Note: the PDK is modified. The flow below ran on ASAP7 with modified .lib files, in which the cells' delays, pin capacitances and power were randomly rescaled. The results are therefore not those of the original ASAP7. The other PDK files (.lef, .gds, wire RC) are unchanged.

`config.mk`:
```
export PLATFORM = asap7
export DESIGN_NAME = cim_tile_sequencer
export DESIGN_NICKNAME = d
export VERILOG_FILES = /design/src/rtl/cim_tile_sequencer.sv
export SDC_FILE = /design/constraint.sdc
export NUM_CORES = 1
export LEC_CHECK = 0
export BC_NLDM_LIB_FILES = /design/modified/asap7sc7p5t_AO_RVT_FF_nldm_211120.lib /design/modified/asap7sc7p5t_INVBUF_RVT_FF_nldm_220122.lib /design/modified/asap7sc7p5t_OA_RVT_FF_nldm_211120.lib /design/modified/asap7sc7p5t_SIMPLE_RVT_FF_nldm_211120.lib /design/modified/asap7sc7p5t_SEQ_RVT_FF_nldm_220123.lib
export BUFFER_PORTS_ARGS = -buffer_cell BUFx2_ASAP7_75t_R
export CORE_MARGIN = 2.5
export CORE_UTILIZATION = 43
export CORNER = BC
export DETAILED_ROUTE_END_ITERATION = 12
export PLACE_DENSITY = 0.65
export SETUP_SLACK_MARGIN = 2.0
export SLEW_MARGIN = 25
export SYNTH_ARGS = -nofsm -noshare
export SYNTH_HDL_FRONTEND = slang
export SYNTH_SLANG_ARGS = --single-unit
```
`constraint.sdc`:
```
# times in ps, capacitances in fF
create_clock -name clk -period 480 [get_ports clk]
set_clock_uncertainty 10 [all_clocks]
set_input_delay 24 -clock clk [delete_from_list [all_inputs] [get_ports clk]]
set_output_delay 24 -clock clk [all_outputs]
set_load 5 [all_outputs]
```
`src/rtl/cim_tile_sequencer.sv`:
```
// -----------------------------------------------------------------------------
// cim_tile_sequencer
//
// Job-level controller for the 36-lane CIM macro. It accepts a job of
// job_tiles+1 tiles. For each tile it fetches the operands from the operand
// buffer (LOAD), then runs the macro with DataValid held high until CIM_done
// arrives or the run times out (RUN). Between two tiles it inserts a single
// idle cycle (GAP) so the macro can re-arm. In INT mode the 22-bit per-tile
// results are sign-extended and summed into an ACC_W-bit partial sum. In FP
// mode the result is the FP word of the last completed tile. The result is
// returned over a valid/ready handshake (OUT).
//
// Handshakes (both use strict valid/ready semantics):
//   job: a transfer happens on a rising edge where job_valid && job_ready.
//        job_ready is high only in IDLE. A request seen while busy is
//        dropped, not queued. job_valid may be raised with no condition.
//   res: a transfer happens on a rising edge where res_valid && res_ready.
//        res_valid and all res_* fields hold steady until that edge.
//
// Ports:
//   clk, RSTN          clock (rising edge), asynchronous active-low reset
//   job_valid/ready    job request handshake
//   job_tiles          number of tiles minus 1
//   job_infp           0 = INT, 1 = FP
//   job_base_addr      buffer address of tile 0
//   mem_rd_en          one-cycle operand fetch strobe (first LOAD cycle)
//   mem_rd_addr        job_base_addr + tile index, wraps modulo 2^ADDR_W
//   cim_datavalid      DataValid to the macro (high in RUN)
//   cim_infp           InFp to the macro, latched job mode during the job
//   cim_done           CIM_done from the macro (sampled in RUN only)
//   cim_int_in         signed 22-bit FinalOut_INT
//   cim_fp_in          {FP3,FP2,FP1,FP0}
//   res_valid/ready    result handshake
//   res_int            signed accumulated INT sum (0 in FP mode)
//   res_fp             FP word of the last completed tile (0 in INT mode)
//   res_err            job aborted on a run timeout
//   busy               controller is not idle
//   state_dbg          current FSM state, for debug and checkers
// -----------------------------------------------------------------------------
module cim_tile_sequencer #(
    parameter int TILE_W   = 4,
    parameter int ADDR_W   = 10,
    parameter int LOAD_LAT = 2,
    parameter int TIMEOUT  = 64,
    parameter int ACC_W    = 32
) (
    input  logic              clk,
    input  logic              RSTN,
    input  logic              job_valid,
    output logic              job_ready,
    input  logic [TILE_W-1:0] job_tiles,
    input  logic              job_infp,
    input  logic [ADDR_W-1:0] job_base_addr,
    output logic              mem_rd_en,
    output logic [ADDR_W-1:0] mem_rd_addr,
    output logic              cim_datavalid,
    output logic              cim_infp,
    input  logic              cim_done,
    input  logic [21:0]       cim_int_in,
    input  logic [31:0]       cim_fp_in,
    output logic              res_valid,
    input  logic              res_ready,
    output logic [ACC_W-1:0]  res_int,
    output logic [31:0]       res_fp,
    output logic              res_err,
    output logic              busy,
    output logic [2:0]        state_dbg
);

    localparam int INT_W = 22;
    localparam int LC_W  = $clog2(LOAD_LAT + 1);
    localparam int RC_W  = $clog2(TIMEOUT);
    localparam logic [LC_W-1:0] LOAD_LAST = LC_W'(LOAD_LAT - 1);
    localparam logic [RC_W-1:0] RUN_LAST  = RC_W'(TIMEOUT - 1);

    typedef enum logic [2:0] {
        S_IDLE = 3'd0,
        S_LOAD = 3'd1,
        S_RUN  = 3'd2,
        S_GAP  = 3'd3,
        S_OUT  = 3'd4
    } state_t;

    state_t state, state_nxt;

    logic [TILE_W-1:0] tiles_q;
    logic [TILE_W-1:0] tile_idx;
    logic [ADDR_W-1:0] base_q;
    logic              infp_q;
    logic [LC_W-1:0]   load_cnt;
    logic [RC_W-1:0]   run_cnt;
    logic [ACC_W-1:0]  acc;
    logic [31:0]       fp_q;
    logic              err_q;

    logic last_tile;
    logic run_timeout;

    assign last_tile   = (tile_idx == tiles_q);
    assign run_timeout = (run_cnt == RUN_LAST);

    // State register
    always_ff @(posedge clk or negedge RSTN) begin
        if (!RSTN) begin
            state <= S_IDLE;
        end else begin
            state <= state_nxt;
        end
    end

    // Next-state logic. A done in the timeout cycle is a normal completion.
    always_comb begin
        state_nxt = state;
        case (state)
            S_IDLE: if (job_valid) state_nxt = S_LOAD;
            S_LOAD: if (load_cnt == LOAD_LAST) state_nxt = S_RUN;
            S_RUN: begin
                if (cim_done) begin
                    state_nxt = last_tile ? S_OUT : S_GAP;
                end else if (run_timeout) begin
                    state_nxt = S_OUT;
                end
            end
            S_GAP:  state_nxt = S_LOAD;
            S_OUT:  if (res_ready) state_nxt = S_IDLE;
            default: state_nxt = S_IDLE;
        endcase
    end

    // Job fields, counters and result registers
    always_ff @(posedge clk or negedge RSTN) begin
        if (!RSTN) begin
            tiles_q  <= '0;
            tile_idx <= '0;
            base_q   <= '0;
            infp_q   <= 1'b0;
            load_cnt <= '0;
            run_cnt  <= '0;
            acc      <= '0;
            fp_q     <= '0;
            err_q    <= 1'b0;
        end else begin
            case (state)
                S_IDLE: begin
                    if (job_valid) begin
                        tiles_q  <= job_tiles;
                        infp_q   <= job_infp;
                        base_q   <= job_base_addr;
                        tile_idx <= '0;
                        acc      <= '0;
                        fp_q     <= '0;
                        err_q    <= 1'b0;
                        load_cnt <= '0;
                    end
                end
                S_LOAD: begin
                    load_cnt <= load_cnt + 1'b1;
                    run_cnt  <= '0;
                end
                S_RUN: begin
                    run_cnt <= run_cnt + 1'b1;
                    if (cim_done) begin
                        if (infp_q) begin
                            fp_q <= cim_fp_in;
                        end else begin
                            acc <= acc + {{(ACC_W-INT_W){cim_int_in[INT_W-1]}}, cim_int_in};
                        end
                        if (!last_tile) tile_idx <= tile_idx + 1'b1;
                    end else if (run_timeout) begin
                        err_q <= 1'b1;
                    end
                end
                S_GAP: begin
                    load_cnt <= '0;
                end
                default: begin
                end
            endcase
        end
    end

    // Outputs decoded from registered state and data only. The res_* fields
    // read as zero outside OUT so nothing stale leaks between jobs.
    assign job_ready     = (state == S_IDLE);
    assign busy          = (state != S_IDLE);
    assign mem_rd_en     = (state == S_LOAD) && (load_cnt == '0);
    assign mem_rd_addr   = base_q + ADDR_W'(tile_idx);
    assign cim_datavalid = (state == S_RUN);
    assign cim_infp      = infp_q && (state != S_IDLE);
    assign res_valid     = (state == S_OUT);
    assign res_int       = (state == S_OUT) ? acc : '0;
    assign res_fp        = (state == S_OUT) ? fp_q : '0;
    assign res_err       = (state == S_OUT) && err_q;
    assign state_dbg     = state;

endmodule

```
`asap7_excerpts/config.mk`:
```
# From asap7/config.mk (excerpt)
# A value set with ?= is a default, which the design's own settings replace.
export DONT_USE_CELLS          = *x1p*_ASAP7* *xp*_ASAP7*
export DONT_USE_CELLS          += SDF* ICG*
export IO_PLACER_H             ?= M4
export IO_PLACER_V             ?= M5
export MIN_ROUTING_LAYER       ?= M2
export MIN_CLK_ROUTING_LAYER   ?= M4
export MAX_ROUTING_LAYER       ?= M7
```
`asap7_excerpts/tech.lef`:
```
# From asap7/lef/asap7_tech_1x_201209.lef (excerpt)
LAYER M2
  TYPE ROUTING ;
  DIRECTION HORIZONTAL ;
  WIDTH 0.018 ;
  PITCH 0.045 0.036 ;
END M2
LAYER M3
  TYPE ROUTING ;
  DIRECTION VERTICAL ;
  PITCH 0.036 ;
  WIDTH 0.018 ;
END M3
LAYER M4
  TYPE ROUTING ;
  DIRECTION HORIZONTAL ;
  PITCH 0.048 ;
  WIDTH 0.024 ;
END M4
LAYER M5
  TYPE ROUTING ;
  DIRECTION VERTICAL ;
  PITCH 0.048 ;
  WIDTH 0.024 ;
END M5
LAYER M6
  TYPE ROUTING ;
  DIRECTION HORIZONTAL ;
  PITCH 0.064 ;
  WIDTH 0.032 ;
END M6
LAYER M7
  TYPE ROUTING ;
  DIRECTION VERTICAL ;
  PITCH 0.064 ;
  WIDTH 0.032 ;
  TYPE ROUTING ;
  DIRECTION VERTICAL ;
END M7
# From asap7/lef/asap7sc7p5t_28_R_1x_220121a.lef (excerpt)
SITE asap7sc7p5t
  CLASS CORE ;
  SIZE 0.054 BY 0.270 ;
END asap7sc7p5t
```
`asap7_excerpts/setRC.tcl`:
```
# From asap7/setRC.tcl (excerpt)
# Resistance in kohm and capacitance in fF, per um of wire. Final timing uses extracted values instead.
set_layer_rc -layer M2 -resistance 4.62311E-02 -capacitance 1.84542E-01
set_layer_rc -layer M3 -resistance 3.63251E-02 -capacitance 1.53955E-01
set_layer_rc -layer M4 -resistance 2.03083E-02 -capacitance 1.89434E-01
set_layer_rc -layer M5 -resistance 1.93005E-02 -capacitance 1.71593E-01
set_layer_rc -layer M6 -resistance 1.18619E-02 -capacitance 1.76146E-01
set_layer_rc -layer M7 -resistance 1.25311E-02 -capacitance 1.47030E-01
set_wire_rc -signal -resistance 3.23151E-02 -capacitance 1.73323E-01
set_wire_rc -clock -resistance 5.13971E-02 -capacitance 1.44549E-01
```
`asap7_excerpts/modified/cells.lib`:
```
/* modified .lib: these are not the original PDK's values */
/* An excerpt, not the whole library; the values are the modified ones that the flow read. It holds,
   for a selection of cell families, the type with the most instances after synthesis of the first
   run. It also covers part of the worst setup path after synthesis of the first run. Some of that
   path's arcs have their delay table, with only the index points near the path's slews and loads.
   Where several tables fit an arc's edges, the slowest sets its delay; tables that set no delay on
   this path are left out. Further tables are examples, with their first few index points only. All
   files have the units and conditions of the first. Everything else is left out. */
/* /design/modified/asap7sc7p5t_AO_RVT_FF_nldm_211120.lib (modified) */
library (asap7sc7p5t_AO_RVT_FF_nldm_211120) {
  delay_model : table_lookup;
  capacitive_load_unit (1,ff);
  leakage_power_unit : "1pW";
  time_unit : "1ps";
  voltage_unit : "1V";
  nom_voltage : 0.77;
  lu_table_template (delay_template_7x7_x1) {
    variable_1 : input_net_transition;
    variable_2 : total_output_net_capacitance;
  }
  cell (AO21x1_ASAP7_75t_R) {
    area : 0.08748;
    leakage_power () {
      value : 44.2882;
    }
    pin (Y) {
      direction : output;
      function : "(A1 * A2) + (B)";
      timing () {
        related_pin : "A1";
        timing_sense : positive_unate;
        timing_type : combinational;
        cell_rise (delay_template_7x7_x1) {
          index_1 ("5, 10, 20");
          index_2 ("0.72, 1.44");
          values ( \
            "10.5827, 12.535", \
            "11.3363, 13.2917", \
            "12.5839, 14.5751" \
          );
        }
      }
    }
    pin (A1) {
      direction : input;
      capacitance : 0.899012;
    }
    pin (A2) {
      direction : input;
      capacitance : 0.919551;
    }
    pin (B) {
      direction : input;
      capacitance : 0.919971;
    }
  }
}
/* /design/modified/asap7sc7p5t_INVBUF_RVT_FF_nldm_220122.lib (modified) */
library (asap7sc7p5t_INVBUF_RVT_FF_nldm_211120) {
  lu_table_template (delay_template_7x7_x1) {
    variable_1 : input_net_transition;
    variable_2 : total_output_net_capacitance;
  }
  cell (BUFx2_ASAP7_75t_R) {
    area : 0.0729;
    leakage_power () {
      value : 49.5778;
    }
    pin (Y) {
      direction : output;
      function : "A";
      timing () {
        related_pin : "A";
        timing_sense : positive_unate;
        timing_type : combinational;
        cell_fall (delay_template_7x7_x1) {
          index_1 ("5, 10");
          index_2 ("5.76, 11.52, 23.04");
          values ( \
            "13.2063, 17.9268, 27.0788", \
            "14.3013, 19.0204, 28.1825" \
          );
        }
      }
    }
    pin (A) {
      direction : input;
      capacitance : 0.628976;
    }
  }
  cell (INVx1_ASAP7_75t_R) {
    area : 0.04374;
    leakage_power () {
      value : 25.4406;
    }
    pin (Y) {
      direction : output;
      function : "!A";
      timing () {
        related_pin : "A";
        timing_sense : negative_unate;
        timing_type : combinational;
        cell_rise (delay_template_7x7_x1) {
          index_1 ("10, 20, 40");
          index_2 ("1.44, 2.88, 5.76");
          values ( \
            "6.31614, 9.0635, 14.5352", \
            "8.31931, 11.5735, 17.0481", \
            "11.0781, 15.4373, 22.0382" \
          );
        }
      }
    }
    pin (A) {
      direction : input;
      capacitance : 0.69739;
    }
  }
}
/* /design/modified/asap7sc7p5t_OA_RVT_FF_nldm_211120.lib (modified) */
library (asap7sc7p5t_OA_RVT_FF_nldm_211120) {
  lu_table_template (delay_template_7x7_x1) {
    variable_1 : input_net_transition;
    variable_2 : total_output_net_capacitance;
  }
  cell (OA21x2_ASAP7_75t_R) {
    area : 0.10206;
    leakage_power () {
      value : 49.7251;
    }
    pin (Y) {
      direction : output;
      function : "(A1 * B) + (A2 * B)";
      timing () {
        related_pin : "A1";
        timing_sense : positive_unate;
        timing_type : combinational;
        cell_rise (delay_template_7x7_x1) {
          index_1 ("5, 10");
          index_2 ("1.44, 2.88, 5.76");
          values ( \
            "7.89005, 9.16665, 11.3534", \
            "8.6273, 9.9042, 12.0892" \
          );
        }
      }
    }
    pin (A1) {
      direction : input;
      capacitance : 0.878067;
    }
    pin (A2) {
      direction : input;
      capacitance : 0.920856;
    }
    pin (B) {
      direction : input;
      capacitance : 0.903576;
    }
  }
}
/* /design/modified/asap7sc7p5t_SIMPLE_RVT_FF_nldm_211120.lib (modified) */
library (asap7sc7p5t_SIMPLE_RVT_FF_nldm_250407) {
  lu_table_template (delay_template_7x7) {
    variable_1 : input_net_transition;
    variable_2 : total_output_net_capacitance;
  }
  power_lut_template (power_template_7x7) {
    variable_1 : input_transition_time;
    variable_2 : total_output_net_capacitance;
  }
  cell (AND2x2_ASAP7_75t_R) {
    area : 0.08748;
    cell_leakage_power : 53.0059;
    leakage_power () {
      value : 53.0059;
    }
    pin (Y) {
      direction : output;
      function : "(A * B)";
      timing () {
        related_pin : "A";
        timing_sense : positive_unate;
        timing_type : combinational;
        cell_rise (delay_template_7x7) {
          index_1 ("5, 10, 20");
          index_2 ("1.44, 2.88, 5.76");
          values ( \
            "7.6231, 8.9284, 11.1801", \
            "8.13192, 9.43597, 11.6847", \
            "9.03999, 10.351, 12.6063" \
          );
        }
      }
    }
    pin (A) {
      direction : input;
      capacitance : 0.610769;
    }
    pin (B) {
      direction : input;
      capacitance : 0.623172;
    }
  }
  cell (FAx1_ASAP7_75t_R) {
    area : 0.20412;
    pin (CON) {
      direction : output;
      function : "(!A * !B) + (!A * !CI) + (!B * !CI)";
      timing () {
        related_pin : "CI";
        timing_sense : negative_unate;
        timing_type : combinational;
        when : "(A * !B)";
        cell_fall (delay_template_7x7) {
          index_1 ("5, 10, 20, 40");
          index_2 ("0.72, 1.44, 2.88, 5.76, 11.52");
          values ( \
            "7.69244, 9.82058, 13.9852, 22.2148, 38.5961", \
            "8.70702, 10.8517, 15.036, 23.2829, 39.6766", \
            "10.7416, 12.9541, 17.1498, 25.4243, 41.848", \
            "13.4798, 16.3963, 21.3279, 29.7361, 46.1637" \
          );
        }
      }
    }
    pin (SN) {
      direction : output;
      function : "(A * B * !CI) + (A * !B * CI) + (!A * B * CI) + (!A * !B * !CI)";
    }
    pin (A) {
      direction : input;
      capacitance : 2.47237;
    }
    pin (B) {
      direction : input;
      capacitance : 2.7128;
    }
    pin (CI) {
      direction : input;
      capacitance : 1.99806;
    }
  }
  cell (MAJx2_ASAP7_75t_R) {
    area : 0.13122;
    cell_leakage_power : 83.4013;
    leakage_power () {
      value : 83.4013;
    }
    pin (Y) {
      direction : output;
      function : "(A * B) + (A * C) + (B * C)";
    }
    pin (A) {
      direction : input;
      capacitance : 0.798708;
    }
    pin (B) {
      direction : input;
      capacitance : 1.51335;
    }
    pin (C) {
      direction : input;
      capacitance : 1.30324;
    }
  }
  cell (NAND2x1_ASAP7_75t_R) {
    area : 0.08748;
    cell_leakage_power : 40.1625;
    leakage_power () {
      value : 40.1625;
    }
    pin (Y) {
      direction : output;
      function : "(!A) + (!B)";
      timing () {
        related_pin : "A";
        timing_sense : negative_unate;
        timing_type : combinational;
        cell_rise (delay_template_7x7) {
          index_1 ("5, 10, 20");
          index_2 ("0.72, 1.44");
          values ( \
            "5.58356, 7.02518", \
            "6.76367, 8.2139", \
            "8.8519, 10.5774" \
          );
        }
      }
    }
    pin (A) {
      direction : input;
      capacitance : 1.53215;
    }
    pin (B) {
      direction : input;
      capacitance : 1.53438;
    }
  }
  cell (NOR2x1_ASAP7_75t_R) {
    area : 0.08748;
    cell_leakage_power : 30.2761;
    leakage_power () {
      value : 30.2761;
    }
    pin (Y) {
      direction : output;
      function : "(!A * !B)";
      timing () {
        related_pin : "B";
        timing_sense : negative_unate;
        timing_type : combinational;
        cell_rise (delay_template_7x7) {
          index_1 ("10, 20");
          index_2 ("1.44, 2.88");
          values ( \
            "4.62075, 6.49039", \
            "5.83223, 8.02052" \
          );
        }
      }
      internal_power () {
        related_pin : "B";
        rise_power (power_template_7x7) {
          index_1 ("5, 10");
          index_2 ("0.72, 1.44, 2.88");
          values ( \
            "0.60026, 0.614132, 0.625289", \
            "0.584837, 0.596341, 0.611502" \
          );
        }
      }
    }
    pin (A) {
      direction : input;
      capacitance : 1.25286;
    }
    pin (B) {
      direction : input;
      capacitance : 1.26982;
    }
  }
  cell (OR3x1_ASAP7_75t_R) {
    area : 0.08748;
    cell_leakage_power : 36.4034;
    leakage_power () {
      value : 36.4034;
    }
    pin (Y) {
      direction : output;
      function : "(A) + (B) + (C)";
      timing () {
        related_pin : "C";
        timing_sense : positive_unate;
        timing_type : combinational;
        cell_fall (delay_template_7x7) {
          index_1 ("20, 40");
          index_2 ("1.44, 2.88, 5.76, 11.52");
          values ( \
            "23.645, 27.6922, 34.7155, 47.7195", \
            "26.1487, 30.3127, 37.4352, 50.4888" \
          );
        }
      }
    }
    pin (A) {
      direction : input;
      capacitance : 0.790971;
    }
    pin (B) {
      direction : input;
      capacitance : 0.741956;
    }
    pin (C) {
      direction : input;
      capacitance : 0.781984;
    }
  }
  cell (TIEHIx1_ASAP7_75t_R) {
    area : 0.04374;
    cell_leakage_power : 0.648635;
    leakage_power () {
      value : 0.648635;
    }
    pin (H) {
      direction : output;
      function : "1";
    }
  }
  cell (XNOR2x2_ASAP7_75t_R) {
    area : 0.16038;
    cell_leakage_power : 115.774;
    leakage_power () {
      value : 115.774;
    }
    pin (Y) {
      direction : output;
      function : "(A * B) + (!A * !B)";
      timing () {
        related_pin : "B";
        timing_sense : negative_unate;
        timing_type : combinational;
        when : "!A";
        cell_fall (delay_template_7x7) {
          index_1 ("5, 10, 20");
          index_2 ("2.88, 5.76, 11.52");
          values ( \
            "20.6376, 23.8683, 29.4883", \
            "21.5458, 24.7761, 30.3925", \
            "22.9986, 26.2362, 31.8597" \
          );
        }
      }
      internal_power () {
        related_pin : "B";
        rise_power (power_template_7x7) {
          index_1 ("5, 10");
          index_2 ("1.44, 2.88");
          values ( \
            "1.25563, 1.27545", \
            "1.24364, 1.26227" \
          );
        }
      }
    }
    pin (A) {
      direction : input;
      capacitance : 1.66665;
    }
    pin (B) {
      direction : input;
      capacitance : 1.56208;
    }
  }
}
/* /design/modified/asap7sc7p5t_SEQ_RVT_FF_nldm_220123.lib (modified) */
library (asap7sc7p5t_SEQ_RVT_FF_nldm_220123) {
  lu_table_template (delay_template_7x7) {
    variable_1 : input_net_transition;
    variable_2 : total_output_net_capacitance;
  }
  power_lut_template (passive_power_template_7x1) {
    variable_1 : input_transition_time;
  }
  cell (DFFASRHQNx1_ASAP7_75t_R) {
    area : 0.37908;
    leakage_power () {
      value : 137.283;
    }
    pin (QN) {
      direction : output;
      function : "IQN";
      timing () {
        related_pin : "CLK";
        timing_sense : non_unate;
        timing_type : rising_edge;
        cell_fall (delay_template_7x7) {
          index_1 ("5, 10, 20");
          index_2 ("0.72, 1.44, 2.88");
          values ( \
            "18.9916, 21.0292, 24.3134", \
            "19.7884, 21.8285, 25.1131", \
            "21.2455, 23.2824, 26.5715" \
          );
        }
      }
    }
    pin (CLK) {
      direction : input;
      capacitance : 0.754728;
      internal_power () {
        when : "(!D * !RESETN * !SETN * !QN)";
        rise_power (passive_power_template_7x1) {
          index_1 ("5, 10, 20");
          values ( \
            "0.56196, 0.553829, 0.545953" \
          );
        }
      }
    }
    pin (D) {
      direction : input;
      capacitance : 0.935144;
    }
    pin (RESETN) {
      direction : input;
      capacitance : 1.20436;
    }
    pin (SETN) {
      direction : input;
      capacitance : 1.74669;
    }
    ff (IQN,IQNN) {
      clear : "!SETN";
      clocked_on : "CLK";
      next_state : "!D";
      preset : "!RESETN";
    }
  }
}
```
Results with the modified .lib:
* After elaboration in Yosys (flattened, before gate mapping)
Cells that the tools add are included.
** Storage, ports and cells
- Register bits after elaboration :: 95
- Input bits :: 74
- Output and inout port bits :: 84
- Word-level logic and storage cells :: 75
** Cells by class
- Add/sub/neg operators :: 5
- Equality and inequality tests :: 17
- Multiplexer cells :: 27
- Reduce and logical (&&, ||, !) cells :: 16
** Operators by type and width (number)
- 2-to-1 mux 32 bit :: 7
- case mux 32 bit (2 select lines) :: 2
- adder 32 bit :: 1
- AND reduction 4 bit :: 5
- 2-to-1 mux 3 bit :: 6
- case mux 3 bit (5 select lines) :: 1
- 2-to-1 mux 4 bit :: 3
- case mux 6 bit (2 select lines) :: 1
- adder 10 x 4 -> 10 bit :: 1
- != test 2 bit, second input constant :: 5
- != test 2 x 1 -> 1 bit, second input constant :: 4
- case mux 4 bit (2 select lines) :: 1
- adder 6 x 1 -> 6 bit, second input constant :: 1
- == test 3 x 2 -> 1 bit, second input constant :: 2
- == test 6 bit, second input constant :: 1
- case mux 2 bit (3 select lines) :: 1
- nonzero test 3 bit :: 2
- adder 4 x 1 -> 4 bit, second input constant :: 1
- == test 4 bit :: 1
- AND reduction 2 bit :: 2
- nonzero test 2 bit :: 2
- == test 3 x 1 -> 1 bit, second input constant :: 1
- == test 3 bit, second input constant :: 1
- logical AND 1 bit :: 3
- 8 further kinds :: 10

* Depth between registers and ports, before layout
Gate-level depths: netlist of the first run.
- Depth in word-level cells :: 4
- Mapped depth :: 11
- Depth with buffers taken out :: 11

* Worst setup path before layout of the first run
No wires, ideal clock.
- Path type :: register -> output
- Start :: reg tile_idx[0]
- End :: out mem_rd_addr[9]
- Arrival time :: 180.3 ps
- Required time :: 446.0 ps
- Path slack :: 265.7 ps
- Cell stages (with the launch flop) :: 12
- Buffers on the path :: 1
- Cells stage by stage :: DFFASRHQNx1 BUFx2 NOR2x1 FAx1 INVx1 FAx1 INVx1 FAx1 OR3x1 OR3x1 NOR2x1 XNOR2x2
** Between the ends
- Word-level cells in the longest chain between the ends :: 1
** Ends and longest elaborated chain
- start, declared :: line 87 : logic [TILE_W-1:0] tile_idx;
- start signal, assigned :: line 168 : if (!last_tile) tile_idx <= tile_idx + 1'b1;
- adder 10 x 4 -> 10 bit :: line 187 : assign mem_rd_addr = base_q + ADDR_W'(tile_idx);
- end, declared :: line 55 : output logic [ADDR_W-1:0] mem_rd_addr,
Every way passes these cells.

* Worst setup path after layout of the first run
- Start :: reg state[1], in the netlist state_dbg[1]
- End :: out res_fp[23]
** Between the ends
- Word-level cells in the longest chain between the ends :: 2
** Ends and longest elaborated chain
- start, declared :: line 84 : state_t state, state_nxt;
- start signal, assigned :: line 107 : state <= state_nxt;
- == test 3 bit :: line 192 : assign res_fp = (state == S_OUT) ? fp_q : '0;
- 2-to-1 mux 32 bit :: line 192
- end, declared :: line 64 : output logic [31:0] res_fp,
Every way passes these cells.

* Cells and area after synthesis of the first run, for the excerpt's cell types
** Instances and area
- INVx1 :: number 117, area 5.118 um2
- NOR2x1 :: number 99, area 8.661 um2
- DFFASRHQNx1 :: number 95, area 36.013 um2
- AO21x1 :: number 64, area 5.599 um2
- BUFx2 :: number 64, area 4.666 um2
- AND2x2 :: number 50, area 4.374 um2
- OA21x2 :: number 41, area 4.184 um2
- XNOR2x2 :: number 40, area 6.415 um2
- NAND2x1 :: number 34, area 2.974 um2
- OR3x1 :: number 27, area 2.362 um2
- MAJx2 :: number 5, area 0.656 um2
- FAx1 :: number 4, area 0.816 um2
- TIEHIx1 :: number 1, area 0.044 um2
- other types (31) :: number 253, area 30.866 um2
- all cells :: number 894, area 112.747 um2

* Slew, load and delay along the worst setup path after synthesis of the first run
No wires, ideal clock.
** Start of the path
- Path type :: register -> output
- Launch clock arrival :: 0.0 ps
** Arc by arc
- DFFASRHQNx1 :: arc CLK->QN, edges rise->fall, slew at the input 0.0 ps, output load 0.63 fF, cell delay 17.9 ps, arrival at the output 17.9 ps
- BUFx2 :: arc A->Y, edges fall->fall, slew at the input 7.2 ps, output load 6.60 fF, cell delay 14.4 ps, arrival at the output 32.3 ps
- NOR2x1 :: arc A->Y, edges fall->rise, slew at the input 13.1 ps, output load 2.00 fF, cell delay 6.0 ps, arrival at the output 38.3 ps
- FAx1 :: arc CI->CON, edges rise->fall, slew at the input 8.5 ps, output load 0.70 fF, cell delay 8.3 ps, arrival at the output 46.6 ps
- INVx1 :: arc A->Y, edges fall->rise, slew at the input 13.1 ps, output load 2.00 fF, cell delay 8.1 ps, arrival at the output 54.7 ps
- FAx1 :: arc CI->CON, edges rise->fall, slew at the input 10.9 ps, output load 0.70 fF, cell delay 8.8 ps, arrival at the output 63.5 ps
- INVx1 :: arc A->Y, edges fall->rise, slew at the input 12.9 ps, output load 2.00 fF, cell delay 8.0 ps, arrival at the output 71.5 ps
- FAx1 :: arc CI->CON, edges rise->fall, slew at the input 10.8 ps, output load 3.97 fF, cell delay 18.3 ps, arrival at the output 89.8 ps
- OR3x1 :: arc C->Y, edges fall->fall, slew at the input 32.1 ps, output load 4.30 fF, cell delay 32.8 ps, arrival at the output 122.6 ps
- OR3x1 :: arc C->Y, edges fall->fall, slew at the input 24.6 ps, output load 2.92 fF, cell delay 28.4 ps, arrival at the output 151.0 ps
- NOR2x1 :: arc B->Y, edges fall->rise, slew at the input 18.3 ps, output load 1.56 fF, cell delay 5.8 ps, arrival at the output 156.8 ps
- XNOR2x2 :: arc B->Y, edges rise->fall, slew at the input 7.5 ps, output load 5.00 fF, cell delay 23.5 ps, arrival at the output 180.3 ps
** End of the path
- Arrival time :: 180.3 ps
- Required time :: 446.0 ps
- Path slack :: 265.7 ps

Results with the modified .lib:
==> results of run 1 <==
==> metal layers <==
layer,global-route usage,vias up,wire [µm]
M1,-,3491,-
M2,0.170,4961,1110
M3,0.145,505,1340
M4,0.0257,123,262
M5,0.0237,2,138
M6,0,0,0
M7,0,-,0
==> registers in the layout, indices dropped and copies added (netlist names), 2 cells and up <==
name and cells:
fp_q 32, load_cnt 2, tiles_q 4, acc 32
tile_idx 4, base_q 10, state_dbg 3, run_cnt 6
==> worst max-delay path: cells and delay by family, from the launching register on <==
family / cells / cell delay [ps]
and+or+nand+nor: 3 / 90
buffers and inverters: 2 / 46
DFF: 1 / 40
==> stage by stage <==
stage | instance area [µm²] | utilization | total power (W) | hold WS (ps) | setup slack (ps)
after detailed placement | 128 | 0.497 | 0.00234 | 12.1 | 216
after floorplan | 117 | - | 0.00220 | 5.21 | 266
final | 137 | 0.534 | 0.00259 | -0.180 | 202
after CTS | 137 | 0.534 | 0.00260 | 0.732 | 202
after global routing | 137 | 0.534 | 0.00267 | 0.710 | 191
after global placement | 127 | 0.494 | 0.00233 | 11.8 | 217
==> synthesized netlist by cell type, drive strengths merged (3+ instances only) <==
cell type,number
AO22,41
OA21,41
DFFASRHQN,95
AND3,37
NAND3,6
BUF,68
OA22,3
AO32,6
OAI21,28
AO221,5
FA,4
AOI22,3
AND2,50
AND5,4
XOR2,14
MAJ,5
NOR3,3
OR2,17
AND4,12
INV,118
NOR2,99
NAND2,35
AOI211,6
OR3,27
OR5,3
OA211,17
AO21,66
AOI21,18
AO31,4
OR4,8
XNOR2,42
==> worst max path at each step <==
stage | from | to | slack, ps | cells past startpoint
CTS | state_dbg[1] | res_fp[16] | 202 | 5
finish | state_dbg[1] | res_fp[23] | 202 | 5
global route | state_dbg[1] | res_fp[12] | 191 | 5
detailed placement | cim_int_in[21] | acc[27] | 216 | 9
floorplan | tile_idx[0] | mem_rd_addr[9] | 266 | 11
global placement | cim_int_in[21] | acc[27] | 217 | 9
==> power breakdown <==
group	switching, W	internal (W)
Sequential	0.000204	0.000697
Combinational	0.000762	0.000683
Clock	0.000163	0.0000816
==> area by class of cell <==
class	instances	area [µm²]	share of cell area
multi-input combinational	612	66.4	0.483
inverter	118	5.18	0.0377
tap	118	3.44	0.0250
timing repair buffer	264	19.9	0.144
clock buffer	10	1.01	0.00732
tie	95	4.16	0.0302
clock inverter	6	1.34	0.00976
sequential	95	36.0	0.262
==> repair_timing <==
| action | 4_1_cts | 5_1_grt |
|---|---|---|
| hold endpoints to repair | 60 | 0 |
| setup buffers | 0 | 0 |
| hold buffers | 101 | 0 |
==> logic make-up (layout without fill, tap and decap cells) <==
logic type	count (synthesis)	in the layout
AOI/OAI and AO/OA	246	246
xor gates and xnor gates	56	56
adders and majority gates	9	9
buffers and inverters	186	398
DFF	95	95
other	1	95
and+or+nand+nor	301	301
==> run summary, run 1 <==
Status -> finished with violations
Failing checks -> negative hold slack
Final WL -> 2.86 mm
Die area -> 449 µm²
1st-iter DRT viols -> 219
# resized after CTS -> 0
Highest-count cells in the layout ignoring fill and taps -> 258 x BUFx2, 117 x INVx1, 99 x NOR2x1
Routed len/inst -> 2.17 µm
Largest cells by area after synthesis -> DFFASRHQNx1 32%, NOR2x1 7.7%, XNOR2x2 5.7%, AO21x1 5.0%, AO22x1 4.8%
Adder-Cell Fraction of Synth Area -> 0.0131
Core Region -> 257 µm²
Die W -> 21.2 µm
Top cell type's share of synthesized area -> 0.319
Avg Cell Area, Syn -> 0.126 µm²
R2R Setup Slk -> 231 ps
Final Hold Viols -> 1
DP Cell Count -> 1201
RSZ-0062 raised after global routing -> false
Clock buffer depth -> 2
Flops & latches, synth -> 95
Worst-case hold slack -> -0.180 ps
Pin slew with the least headroom to its limit -> 196 ps
Post-synth top area cell -> DFFASRHQNx1
Drt pass-1 iters -> 4
Worst EP arrival -> 244 ps
Ant diodes -> 0
Num CTS Buffers -> 9
CTS tree -> done
Worst path slowest cell -> OR2x2
Commonest non-fill, non-tap cell in the layout -> BUFx2
Pwr dens -> 18800 mW/mm²
Mapped Area -> 113 µm²
Mapped Cells -> 894
Minimum clock period after layout -> 278 ps
Die H -> 21.2 µm
Nets@finish -> 1273
I/O pin count -> 158
Largest stage delay on the critical path -> 70 ps
Max_slew headroom -> 0.387
Final count of pins violating max slew -> 0
Total grt overflow -> 0
Main combinational cell family by area after synthesis -> compound AO/OA/AOI/OAI gates
Vias/cell -> 6.89
Crit Path Class -> flop to primary output
Port buffer count -> 157
XOR/XNOR Fraction of Synth Area -> 0.0799
Sequential area share after synthesis -> 0.319
CTS H-tree depth -> 3
Primary FF master, synth -> DFFASRHQNx1
Ys async rst share -> 1.00
Final setup violating endpoints -> 0
Area growth syn-to-layout -> 21.9%
Cells along the critical path -> NAND2x1 > OR2x2 > BUFx3 > NOR2x1 > BUFx2
Antenna viol nets, final -> 0
FF-to-FF End -> acc[24]
Clock Latency Late Sink -> 37 ps
Period utilization -> 0.579
Number of global-route vias before repair -> 8148
Pin count of the biggest net entering global routing -> 40
Standard-cell row count -> 59
Clk slew on worst S/H paths -> 23 ps
Worst-path fanout max -> 39
Starting Density -> 0.438
Hold Path Class -> primary input to asynchronous set/reset pin
Compound-Gate Fraction of Synth Area -> 0.252
Peak Freq -> 3600 MHz
Crit end category -> primary output
First-pass GRT wire length -> 4.41 mm
GPL Wtd Cong -> 0.558
Startpoint Class -> flop
CTS Root Cell -> BUFx4
CTS sink count -> 95
Max_cap viols -> 0
Worst IR drop on VDD -> 6.84 mV
Synth unique cells -> 44
Post-Layout Cell Count -> 1318
Reg2Reg Depth -> 8
FF-to-FF Start -> state_dbg[1]
Via Count -> 9082
Number of fillers in the final layout -> 1439
Simple-gate share of the synthesized area -> 0.244
Share of cells above drive strength 1 -> 0.402
HPWL Detailed -> 2.15 mm
Drc violations -> 0
Leak pwr -> 43.9 nW
Ys Warns -> 1
Setup TNS -> 0 ps
CP required -> 446 ps
Total GRT Usage -> 0.0748
Note: power is estimated with default switching activity, not from simulation.
==> run 2: changes to the inputs <==
--- a/config.mk
+++ b/config.mk
@@ -11,7 +11,7 @@
 export CORE_UTILIZATION = 43
 export CORNER = BC
 export DETAILED_ROUTE_END_ITERATION = 12
-export PLACE_DENSITY = 0.65
+export PLACE_DENSITY = 0.68
 export SETUP_SLACK_MARGIN = 2.0
 export SLEW_MARGIN = 25
 export SYNTH_ARGS = -nofsm -noshare
==> constraint.sdc (replaced) <==
# times in ps, capacitances in fF
create_clock -name clk -period 230 [get_ports clk]
set_clock_uncertainty 10 [all_clocks]
set_input_delay 11.5 -clock clk [delete_from_list [all_inputs] [get_ports clk]]
set_output_delay 11.5 -clock clk [all_outputs]
set_load 5 [all_outputs]
Results with the modified .lib:
==> run 2 against run 1 <==
Net effect:
- the run now ends clean
- via count rose by 8.3%
- die area did not move
- combinational power rose by 130%
- clock power rose by 120%
- clock-buffer cell count fell by 1
- critical path type unchanged
==> run summary, run 2 (synthesized netlist as in run 1, its figures left out) <==
R2R Setup Slk -> 19 ps
Peak Freq -> 4430 MHz
Minimum clock period after layout -> 225 ps
Biggest regs -> acc (32), fp_q (32), base_q (10)
Area growth syn-to-layout -> 31.6%
Worst EP arrival -> 204 ps
Highest-count cells in the layout ignoring fill and taps -> 378 x BUFx2, 115 x INVx1, 99 x NOR2x1
Setup TNS -> 0 ps
CTS Root Cell -> BUFx4
Total GRT Usage -> 0.0795
Worst path slowest cell -> OR3x1
Die H -> 21.2 µm
1st-iter DRT viols -> 155
Most used cell, CP -> FAx1
Drt pass-1 iters -> 3
Nets@finish -> 1414
Cell family with most CP delay -> simple AND/OR/NAND/NOR gates
Die W -> 21.2 µm
Routed len/inst -> 2.11 µm
Worst-path fanout max -> 2
Hold depth -> 5
Final Hold Viols -> 0
Period utilization -> 0.980
Vias/cell -> 6.74
Worst Slack Setup Final -> 4.50 ps
Pre-CTS WS -> 24.4 ps
Die area -> 449 µm²
Total grt overflow -> 0
Num CTS Buffers -> 9
Hold path startpoint -> cim_int_in[20]
Largest stage delay on the critical path -> 26 ps
FF-to-FF Start -> acc[4]
Leak pwr -> 48.4 nW
Share of cells above drive strength 1 -> 0.466
Standard-cell row count -> 59
Clk slew on worst S/H paths -> 25 ps
Commonest non-fill, non-tap cell in the layout -> BUFx2
Ant diodes -> 0
Hold Path Class -> primary input to flop
Clock buffer depth -> 2
Final count of pins violating max slew -> 0
Via Count -> 9838
Starting Density -> 0.438
Post-Layout Cell Count -> 1459
Pin count of the biggest net entering global routing -> 48
Core Region -> 257 µm²
Clock Latency Late Sink -> 39 ps
CTS tree -> done
CP required -> 209 ps
Final WL -> 3.07 mm
Pwr dens -> 38900 mW/mm²
FF-to-FF End -> acc[29]
Crit end category -> primary output
Final setup violating endpoints -> 0
HPWL Detailed -> 2.21 mm
GPL Wtd Cong -> 0.550
CTS sink count -> 95
Buf/Inv on CP -> 3
Startpoint Class -> flop
Crit Path Class -> flop to primary output
Pin slew with the least headroom to its limit -> 99.3 ps
RSZ-0062 raised after global routing -> true
Antenna viol nets, final -> 0
Worst IR drop on VDD -> 16.6 mV
Port buffer count -> 157
Drc violations -> 0
Max_slew headroom -> 0.690
Area after DPL -> 129 µm²
Status -> completed
Final instance area -> 148 µm²
Hold Path Sink -> acc[20]
Reg2Reg Depth -> 9
Number of global-route vias before repair -> 9064
First-pass GRT wire length -> 4.72 mm
Worst-case hold slack -> 2.37 ps
I/O pin count -> 158
Cells along the critical path -> NOR2x1 > FAx1 > INVx1 > FAx1 > INVx1 > FAx1 > OR3x1 > OR3x1 > NOR2x1 > XNOR2x2 > BUFx6f
Max_cap viols -> 0
CTS H-tree depth -> 3
DP Cell Count -> 1215
-- run 2: cell types whose count changed in the layout (fill, tap and decap cells not counted), sizes merged --
cell and change:
BUF +140, CKINVDC +2, INV -1
-- run 2: per-stage QoR --
step,util,total power [W]
after floorplan,-,0.00460
after global placement,0.500,0.00489
after detailed placement,0.500,0.00491
after CTS,0.576,0.00576
after global routing,0.577,0.00594
final,0.577,0.00577
-- run 2: cell type report --
| type | count | area [µm²] |
|---|---|---|
| Multi-Input combinational cell | 612 | 66.4 |
| Tap cell | 118 | 3.44 |
| Tie cell | 95 | 4.16 |
| Clock buffer | 9 | 0.919 |
| Timing Repair Buffer | 405 | 30.2 |
| Inverter | 118 | 5.21 |
| Sequential cell | 95 | 36.0 |
| Clock inverter | 7 | 2.01 |
| Fill cell | 1357 | 109 |
-- run 2: power by group --
part	switching (W)	internal, W	leakage, nW
clock	0.000372	0.000179	1.22
combinational	0.00170	0.00167	39.8
sequential	0.000396	0.00145	7.34
total	0.00247	0.00331	48.4
-- run 2: worst max path at each step --
stage                           start              to  depth (start not counted)
after floorplan           tile_idx[0]  mem_rd_addr[9]                         11
after global placement    tile_idx[1]  mem_rd_addr[9]                         11
after detailed placement       acc[4]         acc[29]                          9
after CTS                   base_q[0]  mem_rd_addr[9]                         11
after global routing        base_q[1]  mem_rd_addr[9]                         11
final                       base_q[0]  mem_rd_addr[9]                         11
-- run 2: worst reg2reg max path: cells and delay by family (launching register included) --
family | cells | stage delay, ps
AO/OA/AOI/OAI | 2 | 42
XOR/XNOR | 1 | 19
AND/OR/NAND/NOR | 6 | 100
flip-flops | 1 | 31
-- run 2: what timing repair did --
item / 4_1_cts / 5_1_grt
pin swaps: 6 / 6
hold buffers: 222 / 1
setup buffers: 4 / 1
endpoints found under the setup margin: 3 / 2
resized for setup: 4 / 2
endpoints found under the hold margin: 97 / 1
-- run 2: per-layer routing --
metal	GRT usage	wire length (µm)	vias to the layer above
M2	0.176	1150	5376
M1	-	-	3775
M6	0	0	0
M5	0.0272	157	4
M3	0.162	1500	554
M7	0	0	-
M4	0.0210	264	129
